File: src/rtl/cog_vid_sched.sv
// Cog video scheduler: queues WAITVID (pixel,color) pairs and keeps the shifter inputs
// loaded with the queue head, popping on each rising edge of the shifter capture level.
module cog_vid_sched #(
    parameter int unsigned DEPTH = 4,
    parameter int unsigned AW    = 2
) (
    input  logic          clk_cog,
    input  logic          nres,
    input  logic          ena,
    input  logic          vid_en,
    input  logic          push,
    input  logic [31:0]   push_pixel,
    input  logic [31:0]   push_color,
    input  logic          ack,
    input  logic          clr_urun,
    output logic          stall,
    output logic [31:0]   pixel,
    output logic [31:0]   color,
    output logic [AW:0]   count,
    output logic          underrun,
    output logic [15:0]   urun_cnt
);

    typedef enum logic [1:0] {StOff, StPrime, StRun} state_e;

    localparam logic [AW:0] FULL = (AW+1)'(DEPTH);

    state_e          state_q, state_d;
    logic            ack_q;
    logic [AW:0]     count_q, count_d;
    logic [AW-1:0]   wr_ptr_q, wr_ptr_d;
    logic [AW-1:0]   rd_ptr_q, rd_ptr_d;
    logic [AW-1:0]   rd_nxt;
    logic [31:0]     pixel_q, pixel_d;
    logic [31:0]     color_q, color_d;
    logic            underrun_q, underrun_d;
    logic [15:0]     urun_cnt_q, urun_cnt_d;
    logic [31:0]     pix_mem [DEPTH];
    logic [31:0]     col_mem [DEPTH];

    logic            flush;
    logic            cap_ev;
    logic            pop_now;
    logic            accept;
    logic            urun_ev;

    assign flush  = ~ena | ~vid_en;
    assign cap_ev = ack & ~ack_q;
    assign rd_nxt = rd_ptr_q + AW'(1);

    // State register
    always_ff @(posedge clk_cog or negedge nres) begin
        if (!nres) begin
            state_q <= StOff;
        end else begin
            state_q <= state_d;
        end
    end

    // Next-state logic
    always_comb begin
        state_d = state_q;
        unique case (state_q)
            StOff:   if (!flush) state_d = StPrime;
            StPrime: begin
                if (flush)       state_d = StOff;
                else if (accept) state_d = StRun;
            end
            StRun:   if (flush) state_d = StOff;
            default: state_d = StOff;
        endcase
    end

    // Control outputs; capture edges are ignored until the first entry is queued
    always_comb begin
        pop_now = (state_q == StRun) & cap_ev & (count_q != '0);
        urun_ev = (state_q == StRun) & cap_ev & (count_q == '0);
        accept  = push & (state_q != StOff) & ((count_q != FULL) | pop_now);
        stall   = push & (state_q != StOff) & (count_q == FULL) & ~pop_now;
    end

    // Queue bookkeeping and head register load
    always_comb begin
        count_d    = count_q;
        wr_ptr_d   = wr_ptr_q;
        rd_ptr_d   = rd_ptr_q;
        pixel_d    = pixel_q;
        color_d    = color_q;
        underrun_d = urun_ev;
        urun_cnt_d = urun_cnt_q;

        if (flush) begin
            count_d  = '0;
            wr_ptr_d = '0;
            rd_ptr_d = '0;
        end else begin
            if (accept)  wr_ptr_d = wr_ptr_q + AW'(1);
            if (pop_now) rd_ptr_d = rd_nxt;
            if (accept && !pop_now)      count_d = count_q + (AW+1)'(1);
            else if (!accept && pop_now) count_d = count_q - (AW+1)'(1);

            // The pushed entry becomes head when the queue is (or is about to be) empty
            if (accept && ((count_q == '0) || (pop_now && count_q == (AW+1)'(1)))) begin
                pixel_d = push_pixel;
                color_d = push_color;
            end else if (pop_now && count_q > (AW+1)'(1)) begin
                pixel_d = pix_mem[rd_nxt];
                color_d = col_mem[rd_nxt];
            end
        end

        if (clr_urun)                           urun_cnt_d = '0;
        else if (urun_ev && urun_cnt_q != '1)   urun_cnt_d = urun_cnt_q + 16'd1;
    end

    always_ff @(posedge clk_cog or negedge nres) begin
        if (!nres) begin
            ack_q      <= 1'b0;
            count_q    <= '0;
            wr_ptr_q   <= '0;
            rd_ptr_q   <= '0;
            pixel_q    <= '0;
            color_q    <= '0;
            underrun_q <= 1'b0;
            urun_cnt_q <= '0;
        end else begin
            ack_q      <= ack;
            count_q    <= count_d;
            wr_ptr_q   <= wr_ptr_d;
            rd_ptr_q   <= rd_ptr_d;
            pixel_q    <= pixel_d;
            color_q    <= color_d;
            underrun_q <= underrun_d;
            urun_cnt_q <= urun_cnt_d;
        end
    end

    always_ff @(posedge clk_cog) begin
        if (accept && !flush) begin
            pix_mem[wr_ptr_q] <= push_pixel;
            col_mem[wr_ptr_q] <= push_color;
        end
    end

    assign pixel    = pixel_q;
    assign color    = color_q;
    assign count    = count_q;
    assign underrun = underrun_q;
    assign urun_cnt = urun_cnt_q;

endmodule

File: config.mk
export PLATFORM = ihp-sg13g2
export DESIGN_NAME = cog_vid_sched
export DESIGN_NICKNAME = d
export VERILOG_FILES = /design/src/rtl/cog_vid_sched.sv
export SDC_FILE = /design/constraint.sdc
export NUM_CORES = 1
export LEC_CHECK = 0
export BUFFER_PORTS_ARGS = -buffer_cell sg13g2_buf_4
export CORE_ASPECT_RATIO = 0.6
export CORE_MARGIN = 25
export CORE_UTILIZATION = 45
export DETAILED_ROUTE_END_ITERATION = 10
export PLACE_DENSITY_LB_ADDON = 0.2
export SYNTH_ARGS = -nofsm -noshare
export SYNTH_HDL_FRONTEND = slang
export SYNTH_SLANG_ARGS = --single-unit
File: constraint.sdc
create_clock -name clk_cog -period 1.9 [get_ports clk_cog]
set_input_delay 0.095 -clock clk_cog [delete_from_list [all_inputs] [get_ports clk_cog]]
set_output_delay 0.095 -clock clk_cog [all_outputs]
set_load 0.1 [all_outputs]
# Word level (Yosys, flattened, before mapping)
# Memories as Yosys holds them, arrays and structs flattened.
# Index checks and enable logic that the tools add are counted.
totals:
  ff_bits: 91
  ramBits: 256
  memories: 2
  elab_cells: 83
  in_bits: 71
  output_inout_bits: 85
classes:
  add_sub_neg: 5
  magnitude_cmp: 1
  n_eq_ne: 9
  muxes: 20
  reduce_logical: 22
  bitwise: 15
memory_table:
  columns: ["name", "depth", "width", "rd", "rd_ports_with_merged_regs", "wr", "line", "text"]
  rows:
  - ["col_mem", 4, 32, 1, 0, 1, "39", "logic [31:0] col_mem [DEPTH];"]
  - ["pix_mem", 4, 32, 1, 0, 1, "38", "logic [31:0] pix_mem [DEPTH];"]
ops:
  columns: ["cell", "n"]
  rows:
  - ["2-to-1 mux 32 bit", 4]
  - ["2-to-1 mux 16 bit", 2]
  - ["adder 16 x 1 -> 16 bit, second input constant", 1]
  - ["2-to-1 mux 2 bit", 8]
  - ["inequality test 16 bit, second input constant", 1]
  - ["nonzero test 2 bit", 5]
  - ["2-to-1 mux 3 bit", 3]
  - ["bitwise AND 1 bit", 8]
  - ["logical AND 1 bit", 7]
  - ["inequality test 3 bit, second input constant", 2]
  - ["one-hot mux 2 bit (3 select lines)", 1]
  - ["nonzero test 3 bit", 2]
  - ["NOT 1 bit", 5]
  - ["adder 2 x 1 -> 2 bit, second input constant", 2]
  - ["inequality test 2 bit, second input constant", 2]
  - ["adder 3 x 1 -> 3 bit, second input constant", 1]
  - ["== test 3 x 1 -> 1 bit, second input constant", 1]
  - ["== test 3 bit, second input constant", 1]
  - ["> comparator 3 x 1 -> 1 bit, second input constant", 1]
  - ["zero test 1 bit", 3]
  - ["zero test 3 bit", 1]
  - ["AND reduction 3 bit", 1]
  - ["subtractor 3 x 1 -> 3 bit, second input constant", 1]
  - ["== test 2 x 1 -> 1 bit, second input constant", 1]
  - ["6 further kinds", 8]

# Logic depth before layout (Yosys ltp)
# Gate-level depths: netlist of run 1.
depth:
  word_depth: 11
  mapped_depth: 8
  mapped_depth_nobuf: 6

# Worst setup path after synthesis of run 1
# Ideal clock, no wire load.
synth_timing:
  path_kind: "flip-flop to flip-flop"
  from: "register count_q[0] (netlist: count[0])"
  to: "memory col_mem[0][0]"
  path_stages_with_launch: 9
  path_buffers: 3
  setup_slack_ns: 0.282
  required_time_ns: 1.778
  setup_time_ns: 0.122
  period_less_slack_ns: 1.618
  arrival_time_ns: 1.496
  cell_sequence: "dfrbpq_1 -> buf_4 -> nand2b_1 -> nor2_1 -> a21oi_2 -> and4_1 -> buf_8 -> buf_8 -> mux2_1"
synth_between:
  elab_chain_len: 7
  elab_cells_between_ends: 8
  classes_between: "1 x eq/ne; 2 x mux; 3 x bitwise; 2 x reduce/logical"
synth_lines:
  columns: ["item", "line", "text"]
  rows:
  - ["from (decl)", "30", "logic [AW:0] count_q, count_d;"]
  - ["from (signal assigned)", "128", "count_q <= count_d;"]
  - ["nonzero test 3 bit", "76", "pop_now = (state_q == StRun) & cap_ev & (count_q != '0);"]
  - ["bitwise AND 1 bit", "76", null]
  - ["OR 1 bit *", "78", "accept = push & (state_q != StOff) & ((count_q != FULL) | pop_now);"]
  - ["bitwise AND 1 bit *", "78", null]
  - ["logical AND 1 bit *", "139", "if (accept && !flush) begin"]
  - ["2-to-1 mux 1 bit *", "139", null]
  - ["2-to-1 mux 1 bit (not written as such) *", "141", "col_mem[wr_ptr_q] <= push_color;"]
  - ["to (decl)", "39", null]
# Mark *: on every way between the ends. The rest lies on a longest branch, timed or not.

# Final worst setup path of run 1
layout_timing:
  from: "input ack"
  to: "memory pix_mem[3][16]"
layout_between:
  elab_chain_len: 8
layout_lines:
  columns: ["item", "line", "text"]
  rows:
  - ["from (decl)", "14", "input logic ack,"]
  - ["bitwise AND 1 bit", "48", "assign cap_ev = ack & ~ack_q;"]
  - ["bitwise AND 1 bit (2 in a row)", "76", null]
  - ["OR 1 bit", "78", null]
  - ["bitwise AND 1 bit", "78", null]
  - ["logical AND 1 bit", "139", null]
  - ["2-to-1 mux 1 bit", "139", null]
  - ["2-to-1 mux 1 bit (not written as such)", "140", "pix_mem[wr_ptr_q] <= push_pixel;"]
  - ["to (decl)", "38", null]
# Every way passes these cells.

==> results.sh, run 1 <==
export IMPL_final_hold_violation_count=0
export IMPL_final_max_slew_viol_count=0
export IMPL_power_density_mw_per_mm2=517
export IMPL_cts_max_level=3
export IMPL_place_congestion=0.498
export IMPL_dr_wl_metal4_um=214
export IMPL_synth_cells=997
export IMPL_clkLatencyLatePin_ns=0.28
export IMPL_drt_metal2_wl_um=27000
export IMPL_status="finished, final reports clean"
export IMPL_critPathRequiredTime_ns=2.06
export IMPL_seq_area_mm2=0.0170
export IMPL_vias=9099
export IMPL_utilization_pct=58.2
export IMPL_diodes=0
export IMPL_grt_max_degree=9
export IMPL_criticalPathCategory="in2reg"
export IMPL_clk_pin_slew_ns=0.02
export IMPL_setup_viol=0
export IMPL_final_cell_mix="mux2_1 (388), dfrbpq_1 (347), tiehi (256)"
export IMPL_nNetsFinal=1652
export IMPL_synth_seq_cells=347
export IMPL_synth_area_leaders="dfrbpq_1 (59%), mux2_1 (24%), mux4_1 (8.4%)"
export IMPL_post_cts_setup_buffers=0
export IMPL_port_buffers=155
export IMPL_synth_top_area_cell="dfrbpq_1"
export IMPL_worst_pin_slew_ns=0.367
export IMPL_drv_fanout=0
export IMPL_fin_area_mm2=0.0367
export IMPL_maxCapViolCount=0
export IMPL_areaGrowthSynthToFinish_pct=26.5
export IMPL_avgSynthCellArea_um2=29.1
export IMPL_fillers=3017
export IMPL_dr_pass1_iters=4
export IMPL_overflow=0
export IMPL_grt_antenna_before_repair=0
export IMPL_crit_arrival_ns=1.86
export IMPL_route_metal3_wl_um=24100
export IMPL_grt_setup_unrepaired="false"
export IMPL_drc=0
export IMPL_fin_tns_setup_ns=0
export IMPL_cts_num_sinks=347
export IMPL_multi_input_area_mm2=0.0107
export IMPL_layout_drive_gt1_share_pct=16.5
export IMPL_cp_slowest_stage_delay_ns=0.36
export IMPL_num_rows=51
export IMPL_root_buffer="buf_16"
export IMPL_critical_path_cell_chain="dlygate4sd3_1 > buf_4 > nor2b_2 > nand2_2 > a21oi_2 > and4_1 > buf_1 > buf_2 > mux2_1"
export IMPL_vias_per_cell=5.74
export IMPL_nWellTaps=0
export IMPL_worst_hold_path_type="in2reg"
export IMPL_dp_hpwl_um=38400
export IMPL_crit_slowest_cell="dlygate4sd3_1"
export IMPL_final_common_cell="mux2_1"
export IMPL_endpoint_kind="flop"
export IMPL_die_h_um=247
export IMPL_period_share_pct=89.2
export IMPL_min_period_ns=1.70
export IMPL_core_area_mm2=0.0630
export IMPL_cts_hold_buf=65
export IMPL_synth_top_cell_area_share_pct=58.6
export IMPL_dpl_cell_area_mm2=0.0330
export IMPL_first_iter_violations=394
export IMPL_slew_headroom_pct=85.4
export IMPL_drtAntennaViolNets=0
export IMPL_r2r_slack_ns=0.23
export IMPL_grt_pass1_wl_um=78500
export IMPL_netlist_area_mm2=0.0290
export IMPL_die_area_mm2=0.0931
export IMPL_clk_path_buf_depth=3
export IMPL_post_cts_resized=0
export IMPL_fmax_mhz=590
export IMPL_ir_drop_mv=7.51
export IMPL_synth_distinct_cells=34
export IMPL_yosys_warnings=1
export IMPL_start_util_pct=46.0
export IMPL_fin_worst_skew_ns=0.00821
export IMPL_critPathMaxFanout=8
export IMPL_worstSetupStartpointType="primary input"
export IMPL_cts_buffers_inserted=53
export IMPL_grt_usage_pct=7.19
export IMPL_die_x_um=378
export IMPL_pin_count=156
export IMPL_wl_um=51300
export IMPL_tritoncts="done"
export IMPL_ys_seq_area_share_pct=58.6
export IMPL_wl_per_cell_um=32.4
export IMPL_grt_pass1_vias=10500
export IMPL_p_leak_nw=1950
[registers in the layout (all words and copies together), names as in the netlist]
name	count
pix_mem	128
count	3
col_mem	128
wr_ptr_q	2
color	32
ack_q	1
urun_cnt	16
pixel	32
rd_ptr_q	2
state_q	2
underrun	1
[cell usage after synthesis]
library cell,count
mux2_1,388
dfrbpq_1,347
mux4_1,64
buf_1,25
nor2_1,18
buf_2,16
buf_8,16
a21oi_1,14
buf_16,12
nand3_1,12
nand2_1,8
nand4_1,8
and4_1,7
and2_1,6
nor2b_1,6
inv_1,5
nand2b_1,5
nor3_1,5
xnor2_1,5
xor2_1,5
o21ai_1,4
or2_1,3
or3_1,3
a21o_1,2
and3_1,2
buf_4,2
nor2b_2,2
a21oi_2,1
a22oi_1,1
inv_2,1
nand2_2,1
nand3b_1,1
nor4_1,1
tiehi,1
[path summary, 6_finish.rpt]
kind,end,cells after the start,start
worst max-delay path,pix_mem[3][16]$_DFFE_PP_,9,ack
worst min-delay path,pix_mem[2][30]$_DFFE_PP_,2,push_pixel[30]
worst max register to register,pix_mem[3][16]$_DFFE_PP_,7,state_q[1]$_DFFE_PN0P_
worst min register to register,col_mem[3][27]$_DFFE_PP_,1,col_mem[3][27]$_DFFE_PP_
max in group asynchronous,wr_ptr_q[1]$_DFFE_PN0P_,4,nres
min in group asynchronous,urun_cnt[1]$_DFFE_PN0P_,2,nres
[metrics by stage]
| step | std cells | hold slack [ns] | total power [W] | worst slack, ns |
|---|---|---|---|---|
| detailed placement | 1460 | 0.199 | 0.0123 | 0.224 |
| global placement | 1460 | 0.196 | 0.0123 | 0.270 |
| global route | 1584 | 0.00137 | 0.0194 | 0.0857 |
| CTS | 1583 | 0.00385 | 0.0190 | 0.200 |
| finish | 1584 | 0.0427 | 0.0189 | 0.205 |
| floorplan | 1252 | 0.127 | 0.0118 | 0.282 |
[worst max-delay path: cells and delay by family]
kind | cells | cell delay, ns
buf+inv | 4 | 0.94
simple gates | 3 | 0.48
mux | 1 | 0.20
compound gates | 1 | 0.14
[layout make-up]
cell class | count | area share (%)
multi-input combinational | 572 | 29.1
inverter | 6 | 0.0940
sequential | 347 | 46.4
tie | 256 | 5.07
clock buffer | 58 | 7.17
timing repair buffer | 345 | 12.2
[where the power goes]
| part | switching (W) | total, W | internal [W] |
|---|---|---|---|
| logic | 0.000790 | 0.00145 | 0.000660 |
| registers | 0.000205 | 0.0109 | 0.0107 |
| clock network | 0.00218 | 0.00662 | 0.00443 |
| total | 0.00317 | 0.0189 | 0.0158 |
[per-layer routing]
metal / global-route usage [%] / part of all wire [%]
Metal5: 0 / 0
Metal4: 0 / 0.42
Metal3: 12.5 / 47
Metal2: 16.6 / 53
[cell families after synthesis]
kind of cell	count (synthesis)	synth area share, %
muxes	452	32.7
DFF	347	58.6
and+or+nand+nor	88	2.89
buffers and inverters	77	4.52
AOI/OAI and AO/OA	22	0.738
xor gates and xnor gates	10	0.501
other	1	0.0250
Note: power is estimated with default switching activity, not from simulation.
==> run 2: changes to the inputs <==
CORE_UTILIZATION = 30   (was 45)
==> run 2 against run 1 <==
Non-clock buffer count grew 2; register-to-register slack is essentially flat; sequential power is essentially flat; die area grew 41%; flip-flop and latch count is the same; via count grew 1.3%; clock skew shrank 0.0026 ns; clock power grew 1%; critical endpoint is now col_mem[1][5]$_DFFE_PP_; largest cell class unchanged.
==> results.sh, run 2 (synthesis results as in run 1) <==
export IMPL_status="finished, final reports clean"
export IMPL_diodes=0
export IMPL_crit_arrival_ns=1.83
export IMPL_grt_pass1_vias=10700
export IMPL_dr_pass1_iters=4
export IMPL_endpoint_kind="flop"
export IMPL_dp_hpwl_um=42400
export IMPL_worst_pin_slew_ns=0.352
export IMPL_hold_ws_ns=0.0411
export IMPL_clk_path_buf_depth=3
export IMPL_wl_um=56000
export IMPL_first_iter_violations=322
export IMPL_final_max_slew_viol_count=0
export IMPL_power_density_mw_per_mm2=518
export IMPL_setup_viol=0
export IMPL_drtAntennaViolNets=0
export IMPL_setup_ws_ns=0.224
export IMPL_fin_worst_skew_ns=0.00560
export IMPL_final_common_cell="mux2_1"
export IMPL_ir_drop_mv=5.95
export IMPL_grt_setup_unrepaired="false"
export IMPL_reg_top3="col_mem: 128 flops, pix_mem: 128 flops"
export IMPL_place_congestion=0.497
export IMPL_start_util_pct=30.4
export IMPL_grt_max_degree=9
export IMPL_port_buffers=155
export IMPL_maxCapViolCount=0
export IMPL_slew_headroom_pct=86.0
export IMPL_overflow=0
export IMPL_drc=0
export IMPL_worstSetupStartpointType="primary input"
export IMPL_vias=9217
export IMPL_cts_num_sinks=347
export IMPL_fin_area_mm2=0.0367
export IMPL_r2r_slack_ns=0.24
export IMPL_nNetsFinal=1654
export IMPL_clkLatencyLatePin_ns=0.28
export IMPL_dp_slack_ns=0.138
export IMPL_vias_per_cell=5.81
export IMPL_wl_per_cell_um=35.3
export IMPL_drv_fanout=0
export IMPL_utilization_pct=38.5
export IMPL_grt_pass1_wl_um=83400
export IMPL_tritoncts="done"
export IMPL_fmax_mhz=597
export IMPL_nWellTaps=0
export IMPL_worst_hold_path_type="in2reg"
export IMPL_die_area_mm2=0.131
export IMPL_grt_antenna_before_repair=0
export IMPL_period_share_pct=88.2
export IMPL_layout_drive_gt1_share_pct=16.8
export IMPL_final_hold_violation_count=0
export IMPL_pin_count=156
export IMPL_root_buffer="buf_16"
export IMPL_clk_pin_slew_ns=0.03
export IMPL_final_cell_mix="mux2_1 (388), dfrbpq_1 (347), tiehi (256)"
export IMPL_core_area_mm2=0.0954
export IMPL_num_rows=63
export IMPL_fin_tns_setup_ns=0
export IMPL_dpl_cell_area_mm2=0.0330
export IMPL_criticalPathCategory="in2reg"
export IMPL_critPathMaxFanout=7
export IMPL_die_x_um=451
export IMPL_min_period_ns=1.68
export IMPL_die_h_um=291
export IMPL_grt_usage_pct=5.54
export IMPL_areaGrowthSynthToFinish_pct=26.8
export IMPL_cts_buffers_inserted=53
export IMPL_cts_max_level=3
export IMPL_critPathRequiredTime_ns=2.06
export IMPL_fillers=5628
export IMPL_p_leak_nw=3950
export IMPL_post_cts_resized=0
==> run 2: changes by cell type in the layout (fill, tap and decap cells not counted), sizes merged <==
cell	delta
dlygate4sd3	-2
buf	+4
==> run 2: cell type report <==
class | count | area (um^2) | area share, %
tie cells | 256 | 1860 | 5.06
clock buffers | 58 | 2630 | 7.16
repair buffers | 347 | 4550 | 12.4
multi-input cells | 572 | 10700 | 29.0
flip-flops and latches | 347 | 17000 | 46.3
inverters | 6 | 34.5 | 0.0938
==> run 2: worst paths after layout <==
path / end / cells after the start / start
worst max register to register: col_mem[1][5]$_DFFE_PP_ / 7 / state_q[1]$_DFFE_PN0P_
worst max-delay path: col_mem[1][5]$_DFFE_PP_ / 9 / ack
worst min register to register: col_mem[1][11]$_DFFE_PP_ / 1 / col_mem[1][11]$_DFFE_PP_
min in group asynchronous: urun_cnt[3]$_DFFE_PN0P_ / 1 / nres
max in group asynchronous: pixel[21]$_DFFE_PN0P_ / 3 / nres
worst min-delay path: col_mem[3][31]$_DFFE_PP_ / 2 / push_color[31]
==> run 2: where the power goes <==
| group | switching (W) | internal [W] |
|---|---|---|
| Clock | 0.00226 | 0.00444 |
| Sequential | 0.000206 | 0.0107 |
| Combinational | 0.000792 | 0.000666 |
| Total | 0.00326 | 0.0158 |
==> run 2: metrics by stage <==
step | std cells | total power (W)
2_1_floorplan | 1252 | 0.0118
3_3_place_gp | 1461 | 0.0123
3_5_place_dp | 1461 | 0.0123
4_1_cts | 1583 | 0.0192
5_1_grt | 1586 | 0.0196
6_report | 1586 | 0.0190
==> run 2: per-layer routing <==
metal	up-vias	global-route usage [%]	wire length [um]
Metal1	4953	-	-
Metal5	-	0	0
Metal3	57	10.8	29400
Metal2	4207	11.3	26100
Metal4	0	0.0701	530
==> run 2: timing repair <==
item / 4_1_cts / 5_1_grt
setup buffers: 0 / 3
hold endpoints to repair: 224 / 0
endpoints found under the setup margin: 0 / 11
hold buffers: 64 / 0
==> run 2: worst max-delay path, cell delays in order <==
cell and delay (ns):
dlygate4sd3_1 0.35, buf_4 0.10, nor2b_2 0.15, nand2_2 0.11, a21oi_2 0.17, nand4_1 0.18, buf_1 0.26, buf_1 0.24
mux2_1 0.18
==> run 3: changes to the inputs <==
CTS_BUF_LIST = sg13g2_buf_4   (was unset)
==> run 3 against run 2 <==
The run now ends with max-fanout violations unresolved; first-iteration DRC count down 3.1%; total power shrank 17%; combinational power is essentially flat; count of clock-buffer cells in the layout increased by 23; sequential power barely moved; highest routed layer unchanged.
==> results.sh, run 3 (synthesis results as in run 1) <==
export IMPL_status="finished, violations left"
export IMPL_violations="max-fanout violations"
export IMPL_drtAntennaViolNets=0
export IMPL_overflow=0
export IMPL_slew_headroom_pct=86.2
export IMPL_reg_top3="col_mem: 128 flops, pix_mem: 128 flops"
export IMPL_final_max_slew_viol_count=0
export IMPL_die_area_mm2=0.131
export IMPL_p_leak_nw=3970
export IMPL_die_x_um=451
export IMPL_dr_pass1_iters=4
export IMPL_root_buffer="buf_4"
export IMPL_final_cells=1645
export IMPL_final_common_cell="mux2_1"
export IMPL_vias_per_cell=5.72
export IMPL_setup_ws_ns=0.237
export IMPL_cts_buffers_inserted=78
export IMPL_worst_pin_slew_ns=0.346
export IMPL_fmax_mhz=601
export IMPL_r2r_slack_ns=0.24
export IMPL_grt_max_degree=17
export IMPL_vias=9408
export IMPL_nNetsFinal=1684
export IMPL_setup_viol=0
export IMPL_path_buf_inv=2
export IMPL_pin_count=156
export IMPL_clkLatencyLatePin_ns=0.44
export IMPL_wl_um=56300
export IMPL_final_hold_violation_count=0
export IMPL_diodes=0
export IMPL_hold_ws_ns=0.0705
export IMPL_layout_drive_gt1_share_pct=18.2
export IMPL_period_share_pct=87.5
export IMPL_fin_worst_skew_ns=0.0169
export IMPL_cp_top_family="buffers and inverters"
export IMPL_core_area_mm2=0.0954
export IMPL_cts_max_level=4
export IMPL_cp_slowest_stage_delay_ns=0.26
export IMPL_crit_arrival_ns=1.98
export IMPL_cts_num_sinks=347
export IMPL_min_period_ns=1.66
export IMPL_hp_start="push"
export IMPL_critPathMaxFanout=7
export IMPL_grt_setup_unrepaired="false"
export IMPL_die_h_um=291
export IMPL_clk_path_buf_depth=3
export IMPL_worstSetupStartpointType="flop"
export IMPL_grt_pass1_wl_um=83900
export IMPL_place_congestion=0.497
export IMPL_drc=0
export IMPL_nWellTaps=0
export IMPL_final_cell_mix="mux2_1 (388), dfrbpq_1 (347), tiehi (256)"
export IMPL_tritoncts="done"
export IMPL_areaGrowthSynthToFinish_pct=22.7
export IMPL_crit_slowest_cell="buf_1"
export IMPL_start_util_pct=30.4
export IMPL_endpoint_kind="flop"
export IMPL_grt_usage_pct=5.59
export IMPL_first_iter_violations=312
export IMPL_ff2ff_path_depth=7
export IMPL_r2r_start="state_q[1]$_DFFE_PN0P_"
export IMPL_grt_pass1_vias=10900
export IMPL_dp_cells=1461
export IMPL_port_buffers=155
export IMPL_num_rows=63
export IMPL_hold_depth=5
export IMPL_fin_tns_setup_ns=0
export IMPL_critPathRequiredTime_ns=2.21
export IMPL_clk_pin_slew_ns=0.05
export IMPL_worst_hold_path_type="in2reg"
export IMPL_cp_common_cell="buf_1"
export IMPL_holdPathEnd="wr_ptr_q[1]$_DFFE_PN0P_"
export IMPL_drv_fanout=1
export IMPL_dp_slack_ns=0.138
export IMPL_maxCapViolCount=0
export IMPL_dp_hpwl_um=42400
export IMPL_grt_antenna_before_repair=0
export IMPL_power_density_mw_per_mm2=443
export IMPL_r2r_end="col_mem[1][6]$_DFFE_PP_"
export IMPL_criticalPathCategory="reg2reg"
export IMPL_critical_path_cell_chain="nor2b_2 > nand2_2 > a21oi_2 > nand4_1 > buf_1 > buf_1 > mux2_1"
export IMPL_wl_per_cell_um=34.2
export IMPL_ir_drop_mv=7.21
## run 3: changes by cell type in the layout (fill, tap and decap cells not counted), sizes merged
cell,before,now
buf,341,364
inv,6,37
dlygate4sd3,64,69
## run 3: worst min-delay path, stage by stage
cell     delay [ns]
buf_4          0.06
o21ai_1        0.10
a21oi_2        0.10
nand3_1        0.06
a21oi_1        0.06
## run 3: timing repair
item,CTS,global route
setup buffers,0,3
endpoints found under the hold margin,337,0
gates resized for setup,0,0
hold buffers,69,0
setup endpoints to repair,0,9
## run 3: cell type report
class / count / area, um^2
repair buffers: 352 / 4630
multi-input cells: 572 / 10700
clock inverters: 31 / 189
tie cells: 256 / 1860
clock buffers: 81 / 1180
inverters: 6 / 34.5
fillers: 5742 / 59900
flip-flops and latches: 347 / 17000
## run 3: how the worst max path moves through the flow
stage                           start                        to  cells after the start
2_1_floorplan    count[0]$_DFFE_PN0P_   col_mem[0][0]$_DFFE_PP_                      8
3_3_place_gp   state_q[1]$_DFFE_PN0P_      color[1]$_DFFE_PN0P_                      7
3_5_place_dp   state_q[1]$_DFFE_PN0P_      color[1]$_DFFE_PN0P_                      7
4_1_cts        state_q[1]$_DFFE_PN0P_     pixel[30]$_DFFE_PN0P_                      7
5_1_grt        state_q[1]$_DFFE_PN0P_  pix_mem[1][27]$_DFFE_PP_                      7
6_report       state_q[1]$_DFFE_PN0P_   col_mem[1][6]$_DFFE_PP_                      7
## run 3: metrics by stage
step	power [W]	instance area [um^2]	util, %
2_1_floorplan	0.0118	30800	-
3_3_place_gp	0.0123	33000	34.6
3_5_place_dp	0.0123	33000	34.6
4_1_cts	0.0159	35500	37.2
5_1_grt	0.0163	35600	37.3
6_report	0.0158	35600	37.3
## run 3: routing by layer
layer,track usage [%],wire length [um]
Metal2,11.5,26300
Metal3,10.9,29500
Metal4,0.0478,442
Metal5,0,0
## run 3: power breakdown
part | internal, W | switching, W
registers | 0.0106 | 0.000206
clock network | 0.00163 | 0.00184
logic | 0.000671 | 0.000792
total | 0.0129 | 0.00283
